File: config.mk
export PLATFORM = asap7
export DESIGN_NAME = control_unit
export DESIGN_NICKNAME = d
export VERILOG_FILES = /design/src/rtl/cpu_defs.sv /design/src/rtl/dec3to8.sv /design/src/rtl/control_unit.sv
export SDC_FILE = /design/constraint.sdc
export NUM_CORES = 1
export LEC_CHECK = 0
export CAP_MARGIN = 25
export CORE_MARGIN = 2
export CORE_UTILIZATION = 55
export CORNER = TC
export DETAILED_ROUTE_END_ITERATION = 6
export DONT_BUFFER_PORTS = 1
export GPL_TIMING_DRIVEN = 0
export PLACE_DENSITY_LB_ADDON = 0.08
export SLEW_MARGIN = 10
export SYNTH_ARGS = -nofsm -noshare
export SYNTH_HDL_FRONTEND = slang
export SYNTH_SLANG_ARGS = --single-unit
File: constraint.sdc
# times in ps, capacitances in fF
create_clock -name clk -period 255 [get_ports clk]
set_input_delay 51 -clock clk [delete_from_list [all_inputs] [get_ports clk]]
set_output_delay 51 -clock clk [all_outputs]
set_load 0.5 [all_outputs]
File: src/rtl/cpu_defs.sv
// Shared definitions for the basic 16-bit CPU datapath.
//   - opcode constants decoded by the control unit
//   - ALU operation codes (shared with the ALU)
//   - control-unit timestep encodings and instruction field layout
package cpu_defs;

  localparam logic [2:0] OP_MV  = 3'b000;
  localparam logic [2:0] OP_MVI = 3'b001;
  localparam logic [2:0] OP_ADD = 3'b010;
  localparam logic [2:0] OP_SUB = 3'b011;

  localparam logic [1:0] ALU_NOP = 2'b00;
  localparam logic [1:0] ALU_ADD = 2'b01;
  localparam logic [1:0] ALU_SUB = 2'b10;

  typedef enum logic [1:0] {
    T0 = 2'd0,
    T1 = 2'd1,
    T2 = 2'd2,
    T3 = 2'd3
  } tstep_t;

  // din[8:0] = {opcode, Rx, Ry}
  typedef struct packed {
    logic [2:0] op;
    logic [2:0] rx;
    logic [2:0] ry;
  } instr_t;

endpackage

File: src/rtl/dec3to8.sv
// 3-to-8 one-hot decoder with enable.
//   i_en     : when 0 the output is all zeros
//   i_idx    : index to decode
//   o_onehot : 1 << i_idx when enabled
module dec3to8 (
  input  logic       i_en,
  input  logic [2:0] i_idx,
  output logic [7:0] o_onehot
);

  always_comb begin
    o_onehot = '0;
    if (i_en) o_onehot[i_idx] = 1'b1;
  end

endmodule

File: src/rtl/control_unit.sv
// Instruction sequencer for the basic 16-bit CPU datapath.
// Latches a 9-bit instruction in T0 (when run=1), steps T0..T3 and drives
// the datapath control points combinationally from {timestep, IR, run}.
//   clk, resetn : clock, async active-low reset
//   run         : start request, only looked at in T0
//   din         : instruction source (din[8:0]) in T0
//   ir_in       : IR load strobe
//   r_in/r_out  : one-hot register write enable / bus drive select
//   din_out     : din drives the bus
//   g_out       : G drives the bus
//   a_in, g_in  : A / G register loads
//   alu_op      : ALU operation (NOP/ADD/SUB)
//   done        : last step of the current instruction
module control_unit
  import cpu_defs::*;
#(
  parameter int word = 16
) (
  input  logic            clk,
  input  logic            resetn,
  input  logic            run,
  input  logic [word-1:0] din,
  output logic            ir_in,
  output logic [7:0]      r_in,
  output logic [7:0]      r_out,
  output logic            din_out,
  output logic            g_out,
  output logic            a_in,
  output logic            g_in,
  output logic [1:0]      alu_op,
  output logic            done
);

  tstep_t     r_ts;
  tstep_t     w_ts_nxt;
  instr_t     r_ir;
  logic       w_arith;
  logic       w_rin_en;
  logic       w_rout_en;
  logic [2:0] w_rout_idx;
  logic       w_unused_din;

  // Only the low 9 bits carry an instruction; the rest is bus width only.
  assign w_unused_din = ^din[word-1:9];

  assign w_arith = (r_ir.op == OP_ADD) || (r_ir.op == OP_SUB);

  // State register: timestep + IR.
  always_ff @(posedge clk or negedge resetn) begin
    if (!resetn) begin
      r_ts <= T0;
      r_ir <= '0;
    end else begin
      r_ts <= w_ts_nxt;
      if (r_ts == T0 && run) r_ir <= din[8:0];
    end
  end

  // Next timestep. T2/T3 with a non-arithmetic opcode cannot happen, but
  // falls back to T0 so the sequencer can never wedge.
  always_comb begin
    w_ts_nxt = T0;
    unique case (r_ts)
      T0: w_ts_nxt = run ? T1 : T0;
      T1: w_ts_nxt = w_arith ? T2 : T0;
      T2: w_ts_nxt = w_arith ? T3 : T0;
      T3: w_ts_nxt = T0;
    endcase
  end

  // Control outputs. r_in always writes Rx; r_out selects Rx or Ry.
  always_comb begin
    ir_in      = 1'b0;
    w_rin_en   = 1'b0;
    w_rout_en  = 1'b0;
    w_rout_idx = r_ir.ry;
    din_out    = 1'b0;
    g_out      = 1'b0;
    a_in       = 1'b0;
    g_in       = 1'b0;
    alu_op     = ALU_NOP;
    done       = 1'b0;
    unique case (r_ts)
      T0: ir_in = run;
      T1: begin
        case (r_ir.op)
          OP_MV: begin
            w_rout_en = 1'b1;
            w_rin_en  = 1'b1;
            done      = 1'b1;
          end
          OP_MVI: begin
            din_out  = 1'b1;
            w_rin_en = 1'b1;
            done     = 1'b1;
          end
          OP_ADD, OP_SUB: begin
            w_rout_en  = 1'b1;
            w_rout_idx = r_ir.rx;
            a_in       = 1'b1;
          end
          default: done = 1'b1; // reserved opcodes retire as NOP
        endcase
      end
      T2: if (w_arith) begin
        w_rout_en = 1'b1;
        g_in      = 1'b1;
        alu_op    = (r_ir.op == OP_ADD) ? ALU_ADD : ALU_SUB;
      end
      T3: if (w_arith) begin
        g_out    = 1'b1;
        w_rin_en = 1'b1;
        done     = 1'b1;
      end
    endcase
  end

  dec3to8 u_dec_rin (
    .i_en     (w_rin_en),
    .i_idx    (r_ir.rx),
    .o_onehot (r_in)
  );

  dec3to8 u_dec_rout (
    .i_en     (w_rout_en),
    .i_idx    (w_rout_idx),
    .o_onehot (r_out)
  );

endmodule
### Word-level counts from Yosys, hierarchy flattened

Cells that the tools add are included.

* flip-flop bits (word level): 11
* latch bits: 0
* bits in writable memories: 0
* bits in read-only memories: 0
* bits of input ports: 19
* output and inout bits: 24
* word-level logic and storage cells: 52
* memories kept: 0

* add/subtract/negate cells: 0
* multipliers: 0
* div/mod/pow operators: 0
* $lt $le $gt $ge: 4
* equality and inequality tests: 6
* shifts and indexed selects: 0
* mux-type cells: 29
* bitwise gates (word level): 0
* reduce and logical (&&, ||, !) cells: 9

Operator list (count)
* 8-bit 2-to-1 mux: 2
* 1-bit 2-to-1 mux: 14
* 2-bit 2-to-1 mux: 5
* 3-bit by 4-bit < comparator with 1-bit output (second input constant): 2
* 2-bit case mux with 4 select lines: 1
* 1-bit demux with 3-bit select: 2
* 3-bit by 2-bit == test with 1-bit output (second input constant): 2
* 3-bit by 1-bit >= comparator with 1-bit output (second input constant): 2
* 3-bit 2-to-1 mux: 2
* 1-bit case mux with 2 select lines: 3
* 2-bit == test (second input constant): 2
* 2-bit OR reduction: 2
* 3-bit by 1-bit == test with 1-bit output (second input constant): 1
* 1-bit logical AND: 3
* 3-bit zero test: 1
* 3-bit OR reduction: 1
* 2-bit by 1-bit == test with 1-bit output (second input constant): 1
* 2-bit zero test: 1
* 1-bit logical OR: 1

### Longest topological paths before layout

Gate-level depths: netlist of the first run.

* depth after elaboration: 9
* mapped depth: 8
* mapped depth without buffers: 5

### Cells and area by module

A second synthesis of the first run with hierarchy kept.

* cell total of the unflattened synthesis: 92
* area, all modules: 12.028 sq um

Modules (own cells, without submodules)
* control_unit: instances 1, cells an instance 68, area each 9.667 sq um
* dec3to8: instances 2, cells an instance 12, area each 1.181 sq um

### Worst setup path after synthesis of the first run

OpenSTA, ideal clock, no wires.

* kind: register to output
* from: register r_ir[8] (netlist bit)
* to: output port r_out[4]
* arrival: 213.1 ps
* data required time: 204.0 ps
* setup slack: -9.1 ps
* cell stages (with the launch flop): 6
* buffers on the path: 1
* cell sequence: DFFASRHQNx1 > INVx2 > OR4x1 > BUFx6f > AOI221x1 > AND3x2

* cells in the longest elaborated chain, start to end: 9
* elaborated cells between the ends (all ways): 17
* classes of those cells: order compare (2); eq/ne (2); mux (8); reduce/logical (5)

RTL lines
* start, declared: RTL line control_unit.sv:36 `instr_t r_ir;`
* start signal, assigned: RTL line control_unit.sv:55 `if (r_ts == T0 && run) r_ir <= din[8:0];`
* 3-bit by 2-bit == test with 1-bit output: RTL line control_unit.sv:46, control_unit.sv:86
* 2-bit OR reduction: RTL line control_unit.sv:86 `case (r_ir.op)`
* 3-bit 2-to-1 mux: RTL line control_unit.sv:86
* 3-bit 2-to-1 mux: RTL line control_unit.sv:83 `unique case (r_ts)`
* 3-bit by 4-bit < comparator with 1-bit output (implied by the code) or 3-bit by 1-bit >= comparator with 1-bit output (tied branches): RTL line dec3to8.sv:13 `if (i_en) o_onehot[i_idx] = 1'b1;`
* 1-bit logical AND (implied by the code): RTL line dec3to8.sv:13
* 1-bit 2-to-1 mux (implied by the code): RTL line dec3to8.sv:13
* 1-bit demux with 3-bit select: RTL line dec3to8.sv:13
* 8-bit 2-to-1 mux *: RTL line dec3to8.sv:13
* end, declared: RTL line control_unit.sv:25 `output logic [7:0] r_out,`

Mark *: on every way between the ends. The rest lies on a longest branch, timed or not.

### Worst setup path after layout of the first run

* from: register r_ts[0]
* to: output port r_out[7]

* cells in the longest elaborated chain, start to end: 7
* elaborated cells between the ends (all ways): 10
* classes of those cells: order compare (2); eq/ne (2); mux (5); reduce/logical (1)

RTL lines
* start, declared: RTL line control_unit.sv:34 `tstep_t r_ts;`
* start signal, assigned: RTL line control_unit.sv:54 `r_ts <= w_ts_nxt;`
* 2-bit by 1-bit == test with 1-bit output: RTL line control_unit.sv:83
* 3-bit 2-to-1 mux: RTL line control_unit.sv:83
* 3-bit by 4-bit < comparator with 1-bit output (implied by the code) or 3-bit by 1-bit >= comparator with 1-bit output (tied branches): RTL line dec3to8.sv:13
* 1-bit logical AND (implied by the code): RTL line dec3to8.sv:13
* 1-bit 2-to-1 mux (implied by the code): RTL line dec3to8.sv:13
* 1-bit demux with 3-bit select: RTL line dec3to8.sv:13
* 8-bit 2-to-1 mux *: RTL line dec3to8.sv:13

Marked as above.

==> impl_results.md, run 1 <==
- Status: finished with violations
- Failing checks: negative setup slack
- Gr usage total: 0.0449
- CTS Buf Count: 3
- Vias in the first global route: 839
- Via/cell ratio: 6.26
- Final Wtd Congestion: 0.509
- Final WL: 301 um
- Die area: 75.0 um^2
- Worst hold slack: 6.47 ps
- Seq/Total Area, Yosys: 0.349
- Slew at the pin closest to its max-slew limit: 65.1 ps
- Grt ovf: 0
- VDD IR max: 9170 uV
- Worst-path fanout max: 7
- Per-cell routed wire length: 1.95 um
- Root Buffer: BUFx2
- Clk sinks: 11
- Pwr/cell area: 24,300 nW/um^2
- # rows: 16
- Gate Count Post-Synth: 93
- CTS tree: built
- Synthesis Warnings: 1
- Layout Nets: 142
- RSZ-0062 raised after global routing: true
- Inst Count DP: 135
- Pre-antenna DRT Iters: 4
- Area Growth Syn to Fin: 34.6%
- Depth of the CTS H-tree: 1
- Total number of vias: 964
- Slew headroom: 0.797
- First-pass GRT wire length: 430 um
- Netlist Area Pre-Place: 11.9 um^2
- Antenna cell count: 0
- Clock Pin Slew Worst Setup and Hold Paths: 20 ps
- Design Area, Final: 16.1 um^2
- Unique cell type count in the Yosys netlist: 27
- Buffers on Ports: 0
- CP endpoint kind: output port
- I/O Pins: 43
- Placement Setup Slack: -20.4 ps
- Number of register bits inferred by synthesis: 11
- Hold Path Class: in2async
- WP data arrival: 257 ps
- Startpoint Class: flop
- End-of-flow core utilization: 0.810
- Max Clk Rate: 3250 MHz
- Post-layout min period: 308 ps
- Final Non-Filler Cells: 154
- Max-slew violation count: 0
- Final setup margin: -53.2 ps
- Number of max-cap violations: 0
- Die height: 8.66 um
- Clk_skew: 2.74 ps
- Placed inst area: 13.3 um^2
- Layout cell share with drive strength beyond 1: 0.541
- Remaining antenna violation count: 0
- Data required, critical path: 204 ps
- 1st-iter DRT viols: 18
- Leak: 13.7 nW
- Final hold violations: 0
- Worst skew pair latency: 40 ps
- Starting Density: 0.602
- Crit share post-route: 1.21
- Bufs on Longest Clock Path: 2
- CORE AREA: 19.8 um^2
- WS Path Type: reg2out
- Avg Cell Area, Syn: 0.128 um^2
- Final setup fails: 25
- DP Wirelength: 217 um
- Die W: 8.66 um
- DRC violations left: 0
- Largest net degree at the start of global routing: 12
==> logic make-up after synthesis <==
group           count (synthesis)  synth area share
other cells                     1           0.00366
compound gates                 19             0.167
xor+xnor                        1            0.0147
simple gates                   44             0.347
flops                          11             0.349
buf+inv                        17             0.118
==> cell usage after synthesis, drive strengths merged <==
cell	instances	area share
AOI21	2	0.020
AND2	11	0.081
TIEHI	1	0.0037
OA21	4	0.034
INV	12	0.054
DFFASRHQN	11	0.35
OA211	2	0.020
NOR2	4	0.029
AND4	4	0.038
OR4	2	0.017
XNOR2	1	0.015
OR3	2	0.016
AO21	10	0.077
AND3	14	0.11
AOI221	1	0.017
BUF	5	0.065
OR2	2	0.015
AND5	3	0.029
NAND2	2	0.015
==> layer usage <==
metal | GRT usage | vias to the layer above | routed length (um)
M1 | - | 365 | -
M2 | 0.0878 | 499 | 107
M3 | 0.0792 | 78 | 133
M4 | 0.0290 | 22 | 38
M5 | 0.0261 | 0 | 21
M6 | 0 | 0 | 0
M7 | 0 | - | 0
==> power breakdown <==
part           total (mW)  internal, mW  switching (mW)
sequential          0.115        0.0838          0.0311
combinational       0.243         0.127           0.116
clock              0.0321        0.0159          0.0163
total               0.390         0.227           0.163
==> what timing repair did <==
item	4_1_cts	5_1_grt
setup buffers	7	7
pin swaps	8	8
gates cloned	0	1
resized for setup	7	14
endpoints found under the hold margin	11	0
hold buffers	1	0
setup endpoints to repair	21	24
==> path summary, 6_finish.rpt <==
check	startpoint	endpoint	slack [ps]	depth (start not counted)
worst max-delay path	r_ts[0]	r_out[7]	-53	4
worst min-delay path	resetn	r_ir[1]	6	1
worst max register to register	r_ts[0]	r_ir[8]	-6	8
worst min register to register	r_ir[0]	r_ir[0]	77	2
max in group asynchronous	resetn	r_ir[7]	232	1
min in group clk	din[2]	r_ir[2]	14	1
==> state kept, by name (all words and copies together), names as in the netlist <==
| name | count |
|---|---|
| r_ir | 9 |
| r_ts | 2 |
==> through the flow <==
| step | power [mW] | setup TNS (ps) |
|---|---|---|
| detailed placement | 0.294 | -144 |
| finish | 0.390 | -915 |
| floorplan | 0.274 | -45.7 |
| global placement | 0.291 | -137 |
| CTS | 0.359 | -886 |
| global route | 0.404 | -1113 |
==> layout by cell type (no fill, tap or decap), drive strengths merged <==
master,Yosys,routed
AND2,11,11
NAND2,2,2
TIEHI,1,11
OA21,4,4
XNOR2,1,1
OR2,2,2
AO21,10,10
NOR2,4,4
AOI221,1,1
AND4,4,4
AND3,14,14
OA211,2,2
OR4,2,2
AOI21,2,2
BUF,5,24
INV,12,12
DFFASRHQN,11,11
OR3,2,2
AND5,3,3
==> critical path, stage by stage (launching register included) <==
cell         delay [ps]
DFFASRHQNx1          82
OR4x1                48
BUFx6f               23
AOI221x1             28
AND3x2               35
==> cell type report <==
cell class	instances	area (um^2)
Multi-Input combinational cell	64	7.17
Sequential cell	11	4.17
Fill cell	104	3.76
Timing Repair Buffer	15	1.56
Tap cell	32	0.933
Buffer	5	0.787
Inverter	12	0.671
Tie cell	11	0.481
Clock buffer	4	0.292
(Power assumes the default switching activity.)
==> run 2: changes to the inputs <==
Settings changed: REMOVE_ABC_BUFFERS set to 1.
==> run 2 against run 1 <==
The run still ends with negative setup slack unresolved. Worst hold slack hardly changed. Critical path depth stayed put. First-iteration DRC count is 56% higher. Design area is 6.2% lower. Largest power group unchanged.
==> impl_results.md, run 2 (synthesis results as in run 1) <==
- Status: finished with violations (unchanged)
- Failing checks: negative setup slack (unchanged)
- Final hold violations: 0 (unchanged)
- Die height: 8.66 um (unchanged)
- Slew headroom: 0.804 (was 0.797)
- Layout Nets: 135 (was 142)
- Clk sinks: 11 (unchanged)
- Slew at the pin closest to its max-slew limit: 62.8 ps (was 65.1 ps)
- Pwr/cell area: 24,300 nW/um^2 (about the same)
- CP endpoint kind: output port (unchanged)
- Depth of the CTS H-tree: 1 (unchanged)
- # rows: 16 (unchanged)
- Total number of vias: 944 (was 964)
- Final setup margin: -55.4 ps (was -53.2 ps)
- Clk_skew: 2.55 ps (was 2.74 ps)
- Number of max-cap violations: 0 (unchanged)
- DP Wirelength: 220 um (was 217 um)
- Area Growth Syn to Fin: 26.3% (was 34.6%)
- Post-layout min period: 310 ps (was 308 ps)
- Layout cell share with drive strength beyond 1: 0.548 (was 0.541)
- Max Clk Rate: 3220 MHz (was 3250 MHz)
- Largest net degree at the start of global routing: 12 (unchanged)
- Max-slew violation count: 0 (unchanged)
- Startpoint Class: flop (unchanged)
- VDD IR max: 8060 uV (was 9170 uV)
- Regs by FF count: r_ir x9, r_ts x2 (unchanged)
- R2r startpoint: r_ts[0] (unchanged)
- Die area: 75.0 um^2 (unchanged)
- Final Non-Filler Cells: 147 (was 154)
- First-pass GRT wire length: 438 um (was 430 um)
- Via/cell ratio: 6.42 (was 6.26)
- Overall power: 0.366 mW (was 0.390 mW)
- CORE AREA: 19.8 um^2 (unchanged)
- Final WL: 293 um (was 301 um)
- Die W: 8.66 um (unchanged)
- CTS tree: built (unchanged)
- Pre-antenna DRT Iters: 2 (was 4)
- Worst-path fanout max: 5 (was 7)
- Vias in the first global route: 812 (was 839)
- Final setup fails: 31 (was 25)
- Reg with most FFs: r_ir (unchanged)
- WP data arrival: 259 ps (was 257 ps)
- Gr usage total: 0.0450 (was 0.0449)
- Hold Path Class: in2async (unchanged)
- Starting Density: 0.602 (unchanged)
- Most frequent cells in the layout: DFFASRHQNx1 (11), TIEHIx1 (11), AND3x1 (9), AND2x2 (9) (was DFFASRHQNx1 (11), TIEHIx1 (11), AND3x1 (10), BUFx3 (10))
- Crit Reg-Reg Endpoint: r_ir[6] (was r_ir[8])
- Antenna cell count: 0 (unchanged)
- Number of flip-flops in the largest register: 9 (unchanged)
- FF-to-FF setup slack: -6 ps (about the same)
- CTS Buf Count: 3 (unchanged)
- WS Path Type: reg2out (unchanged)
- Per-cell routed wire length: 1.99 um (was 1.95 um)
- Remaining antenna violation count: 0 (unchanged)
- Data required, critical path: 204 ps (about the same)
- Grt ovf: 0 (unchanged)
- Leak: 11.9 nW (was 13.7 nW)
- DRC violations left: 0 (unchanged)
- Path depth of the worst reg2reg path: 7 (was 8)
- Crit share post-route: 1.22 (was 1.21)
- Final Wtd Congestion: 0.514 (was 0.509)
- I/O Pins: 43 (unchanged)
- Worst skew pair latency: 40 ps (about the same)
- Inst Count DP: 130 (was 135)
- Buffers on Ports: 0 (unchanged)
- Root Buffer: BUFx2 (unchanged)
- 1st-iter DRT viols: 28 (was 18)
- Clock Pin Slew Worst Setup and Hold Paths: 20 ps (about the same)
- RSZ-0062 raised after global routing: true (unchanged)
- Bufs on Longest Clock Path: 2 (unchanged)
==> run 2: worst max-delay path by stage <==
stage	startpoint	end	slack [ps]
2_1_floorplan	r_ts[1]	r_out[4]	-15
3_3_place_gp	r_ts[1]	r_out[5]	-27
3_5_place_dp	r_ts[1]	r_out[5]	-28
4_1_cts	r_ts[0]	r_in[6]	-51
5_1_grt	r_ts[0]	r_out[5]	-62
6_report	r_ts[0]	r_out[6]	-55
==> run 2: layout make-up <==
cell class / instances / area [um^2]
Multi-Input combinational cell: 64 / 7.10
Tap cell: 32 / 0.933
Fill cell: 107 / 4.75
Sequential cell: 11 / 4.17
Timing Repair inverter: 1 / 0.102
Inverter: 12 / 0.671
Tie cell: 11 / 0.481
Clock buffer: 4 / 0.292
Timing Repair Buffer: 12 / 1.33
==> run 2: repair_timing <==
item                                    CTS  global route
endpoints found under the setup margin   27            27
hold endpoints to repair                 11             0
hold buffers                              1             0
gates resized for setup                  10            14
pin swaps                                 7             3
setup buffers                             6             5
gates cloned                              1             0
==> run 2: power breakdown <==
| part | total, mW | switching [mW] | internal, mW |
|---|---|---|---|
| clock network | 0.0326 | 0.0168 | 0.0159 |
| logic | 0.219 | 0.111 | 0.108 |
| registers | 0.114 | 0.0307 | 0.0837 |
| total | 0.366 | 0.159 | 0.207 |
==> run 2: through the flow <==
| step | setup TNS (ps) | util | cell area (um^2) | setup slack [ps] | hold slack [ps] |
|---|---|---|---|---|---|
| 5_1_grt | -1146 | 0.760 | 15.1 | -61.9 | 6.41 |
| 3_3_place_gp | -201 | 0.632 | 12.5 | -26.7 | 30.1 |
| 6_report | -924 | 0.760 | 15.1 | -55.4 | 6.42 |
| 3_5_place_dp | -217 | 0.632 | 12.5 | -28.0 | 30.1 |
| 2_1_floorplan | -108 | - | 11.6 | -15.1 | 29.8 |
| 4_1_cts | -862 | 0.718 | 14.2 | -51.2 | 6.51 |
==> run 2: critical path, stage by stage (launching register included) <==
cell and delay, ps:
DFFASRHQNx1 82, XNOR2x1 32, OR3x2 42, AOI221x1 30
AND3x2 33
==> run 2: layer usage <==
layer  wire length, um  vias to the layer above  global-route usage  part of all wire
M7                   0                        -                   0                 0
M6                   0                        0                   0                 0
M5                  14                        0              0.0206             0.048
M4                  37                       17              0.0284              0.13
M3                 129                       69              0.0792              0.44
M2                 112                      507              0.0936              0.38
M1                   -                      351                   -                 -
==> run 3: changes to the inputs <==
--- a/config.mk
+++ b/config.mk
@@ -7,5 +7,5 @@
 export LEC_CHECK = 0
 export CAP_MARGIN = 25
-export CORE_MARGIN = 2
+export CORE_MARGIN = 1
 export CORE_UTILIZATION = 55
 export CORNER = TC
==> constraint.sdc (replaced) <==
# times in ps, capacitances in fF
create_clock -name clk -period 255 [get_ports clk]
set_input_delay 51 -clock clk [delete_from_list [all_inputs] [get_ports clk]]
set_output_delay 51 -clock clk [all_outputs]
set_load 1 [all_outputs]
==> run 3 against run 2 <==
The run still ends with negative setup slack unresolved. Non-clock buffer count is 2 higher. Global-route usage increased by 2.8 points. Core utilization up 2.9 points.
==> impl_results.md, run 3 (synthesis results as in run 1) <==
- Clock Pin Slew Worst Setup and Hold Paths: 20 ps (about the same)
- Die W: 6.66 um (was 8.66 um)
- Worst skew pair latency: 40 ps (about the same)
- WP data arrival: 256 ps (was 259 ps)
- Max-slew violation count: 0 (unchanged)
- WS Path Type: reg2out (unchanged)
- Final setup margin: -52.3 ps (was -55.4 ps)
- Grt ovf: 0 (unchanged)
- Via/cell ratio: 6.32 (was 6.42)
- Regs by FF count: r_ir x9, r_ts x2 (unchanged)
- Number of flip-flops in the largest register: 9 (unchanged)
- Layout cell share with drive strength beyond 1: 0.547 (was 0.548)
- Die area: 44.3 um^2 (was 75.0 um^2)
- Final setup fails: 32 (was 31)
- Final Wtd Congestion: 0.499 (was 0.514)
- Design Area, Final: 15.7 um^2 (was 15.1 um^2)
- Largest net degree at the start of global routing: 12 (unchanged)
- Vias in the first global route: 851 (was 812)
- Pwr/cell area: 24,300 nW/um^2 (about the same)
- Reg with most FFs: r_ir (unchanged)
- Pre-antenna DRT Iters: 2 (unchanged)
- CORE AREA: 19.8 um^2 (unchanged)
- Final WL: 255 um (was 293 um)
- Die height: 6.66 um (was 8.66 um)
- Gr usage total: 0.0732 (was 0.0450)
- Leak: 13.0 nW (was 11.9 nW)
- Placed inst area: 12.5 um^2 (unchanged)
- CTS Buf Count: 3 (unchanged)
- Most frequent cells in the layout: DFFASRHQNx1 (11), TIEHIx1 (11), AND2x2 (8), AND3x1 (8) (was DFFASRHQNx1 (11), TIEHIx1 (11), AND3x1 (9), AND2x2 (9))
- 1st-iter DRT viols: 24 (was 28)
- Number of max-cap violations: 0 (unchanged)
- VDD IR max: 7980 uV (was 8060 uV)
- Hold Path Class: in2async (unchanged)
- CP endpoint kind: output port (unchanged)
- Data required, critical path: 204 ps (about the same)
- Remaining antenna violation count: 0 (unchanged)
- Slew headroom: 0.799 (was 0.804)
- Clk_skew: 2.37 ps (was 2.55 ps)
- Starting Density: 0.602 (unchanged)
- Failing checks: negative setup slack (unchanged)
- Overall power: 0.381 mW (was 0.366 mW)
- Per-cell routed wire length: 1.71 um (was 1.99 um)
- RSZ-0062 raised after global routing: true (unchanged)
- Max Clk Rate: 3250 MHz (was 3220 MHz)
- Startpoint Class: flop (unchanged)
- Post-layout min period: 307 ps (was 310 ps)
- First-pass GRT wire length: 393 um (was 438 um)
- Worst-path fanout max: 4 (was 5)
- CTS tree: built (unchanged)
- Layout Nets: 137 (was 135)
- Crit share post-route: 1.21 (was 1.22)
- Clk sinks: 11 (unchanged)
- Final hold violations: 0 (unchanged)
- Total number of vias: 942 (was 944)
- Status: finished with violations (unchanged)
- Footprint of the multi-input gates: 7.39 um^2 (was 7.10 um^2)
- Slew at the pin closest to its max-slew limit: 64.3 ps (was 62.8 ps)
- I/O Pins: 43 (unchanged)
- Root Buffer: BUFx2 (unchanged)
- Antenna cell count: 0 (unchanged)
- Bufs on Longest Clock Path: 2 (unchanged)
- DP Wirelength: 178 um (was 220 um)
- Buffers on Ports: 0 (unchanged)
- # rows: 16 (unchanged)
- Area Growth Syn to Fin: 31.1% (was 26.3%)
- Depth of the CTS H-tree: 1 (unchanged)
- DRC violations left: 0 (unchanged)
- # fillers: 110 (was 107)
- Register area: 4.17 um^2 (unchanged)
==> run 3: cell types whose count changed in the layout (fill, tap and decap cells not counted), moves of 2 or more <==
cell	change
BUFx6f	+2
AO21x2	-3
AND3x4	+2
AO21x1	+3
==> run 3: worst max-delay path, cell delays in order, from the launching register on <==
cell,delay [ps]
DFFASRHQNx1,78
BUFx3,30
OR4x1,41
NAND2x1,26
AND4x2,40
==> run 3: worst paths after layout <==
check | startpoint | end | slack, ps | depth (start not counted)
max in group asynchronous | resetn | r_ts[1] | 232 | 1
min in group clk | din[1] | r_ir[1] | 13 | 1
hold reg to reg | r_ir[8] | r_ir[8] | 82 | 2
setup reg to reg | r_ts[0] | r_ir[2] | -8 | 8
hold / removal | resetn | r_ir[6] | 6 | 1
setup / recovery | r_ts[0] | r_out[1] | -52 | 4
==> run 3: routing by layer <==
layer  vias to the layer above  track usage  wire length (um)
M7                           -            0                 0
M6                           0            0                 0
M5                           0       0.0368                11
M4                          15       0.0379                38
M3                          70        0.142               122
M2                         502        0.145                82
M1                         355            -                 -
==> run 3: where the power goes <==
| part | switching (mW) | internal, mW | leakage [nW] | total [mW] |
|---|---|---|---|---|
| Clock | 0.0165 | 0.0159 | 0.273 | 0.0323 |
| Combinational | 0.119 | 0.114 | 10.8 | 0.233 |
| Sequential | 0.0316 | 0.0838 | 1.89 | 0.115 |
| Total | 0.167 | 0.214 | 13.0 | 0.381 |
==> run 3: timing repair <==
action                     CTS  global route
hold endpoints to repair    11             0
hold buffers                 1             0
setup buffers               10             4
pin swaps                   12             5
setup endpoints to repair   28            29
gates resized for setup     23             6
cloned                       1             0
==> run 3: cell type report <==
class,instances,share of cell area
clock buffer,4,0.0186
multi-input combinational,64,0.472
inverter,12,0.0428
tap,32,0.0596
sequential,11,0.266
timing repair buffer,14,0.103
tie,11,0.0307
timing repair inverter,1,0.00652
==> run 3: stage by stage <==
stage	utilization	hold slack (ps)	cells	setup slack, ps	TNS (ps)
final	0.790	6.04	149	-52.3	-924
after global routing	0.790	5.48	149	-61.1	-1169
after CTS	0.765	6.56	146	-52.0	-862
after detailed placement	0.632	30.0	130	-28.8	-226
after global placement	0.632	30.0	130	-27.9	-212
after floorplan	-	29.8	98	-16.6	-121
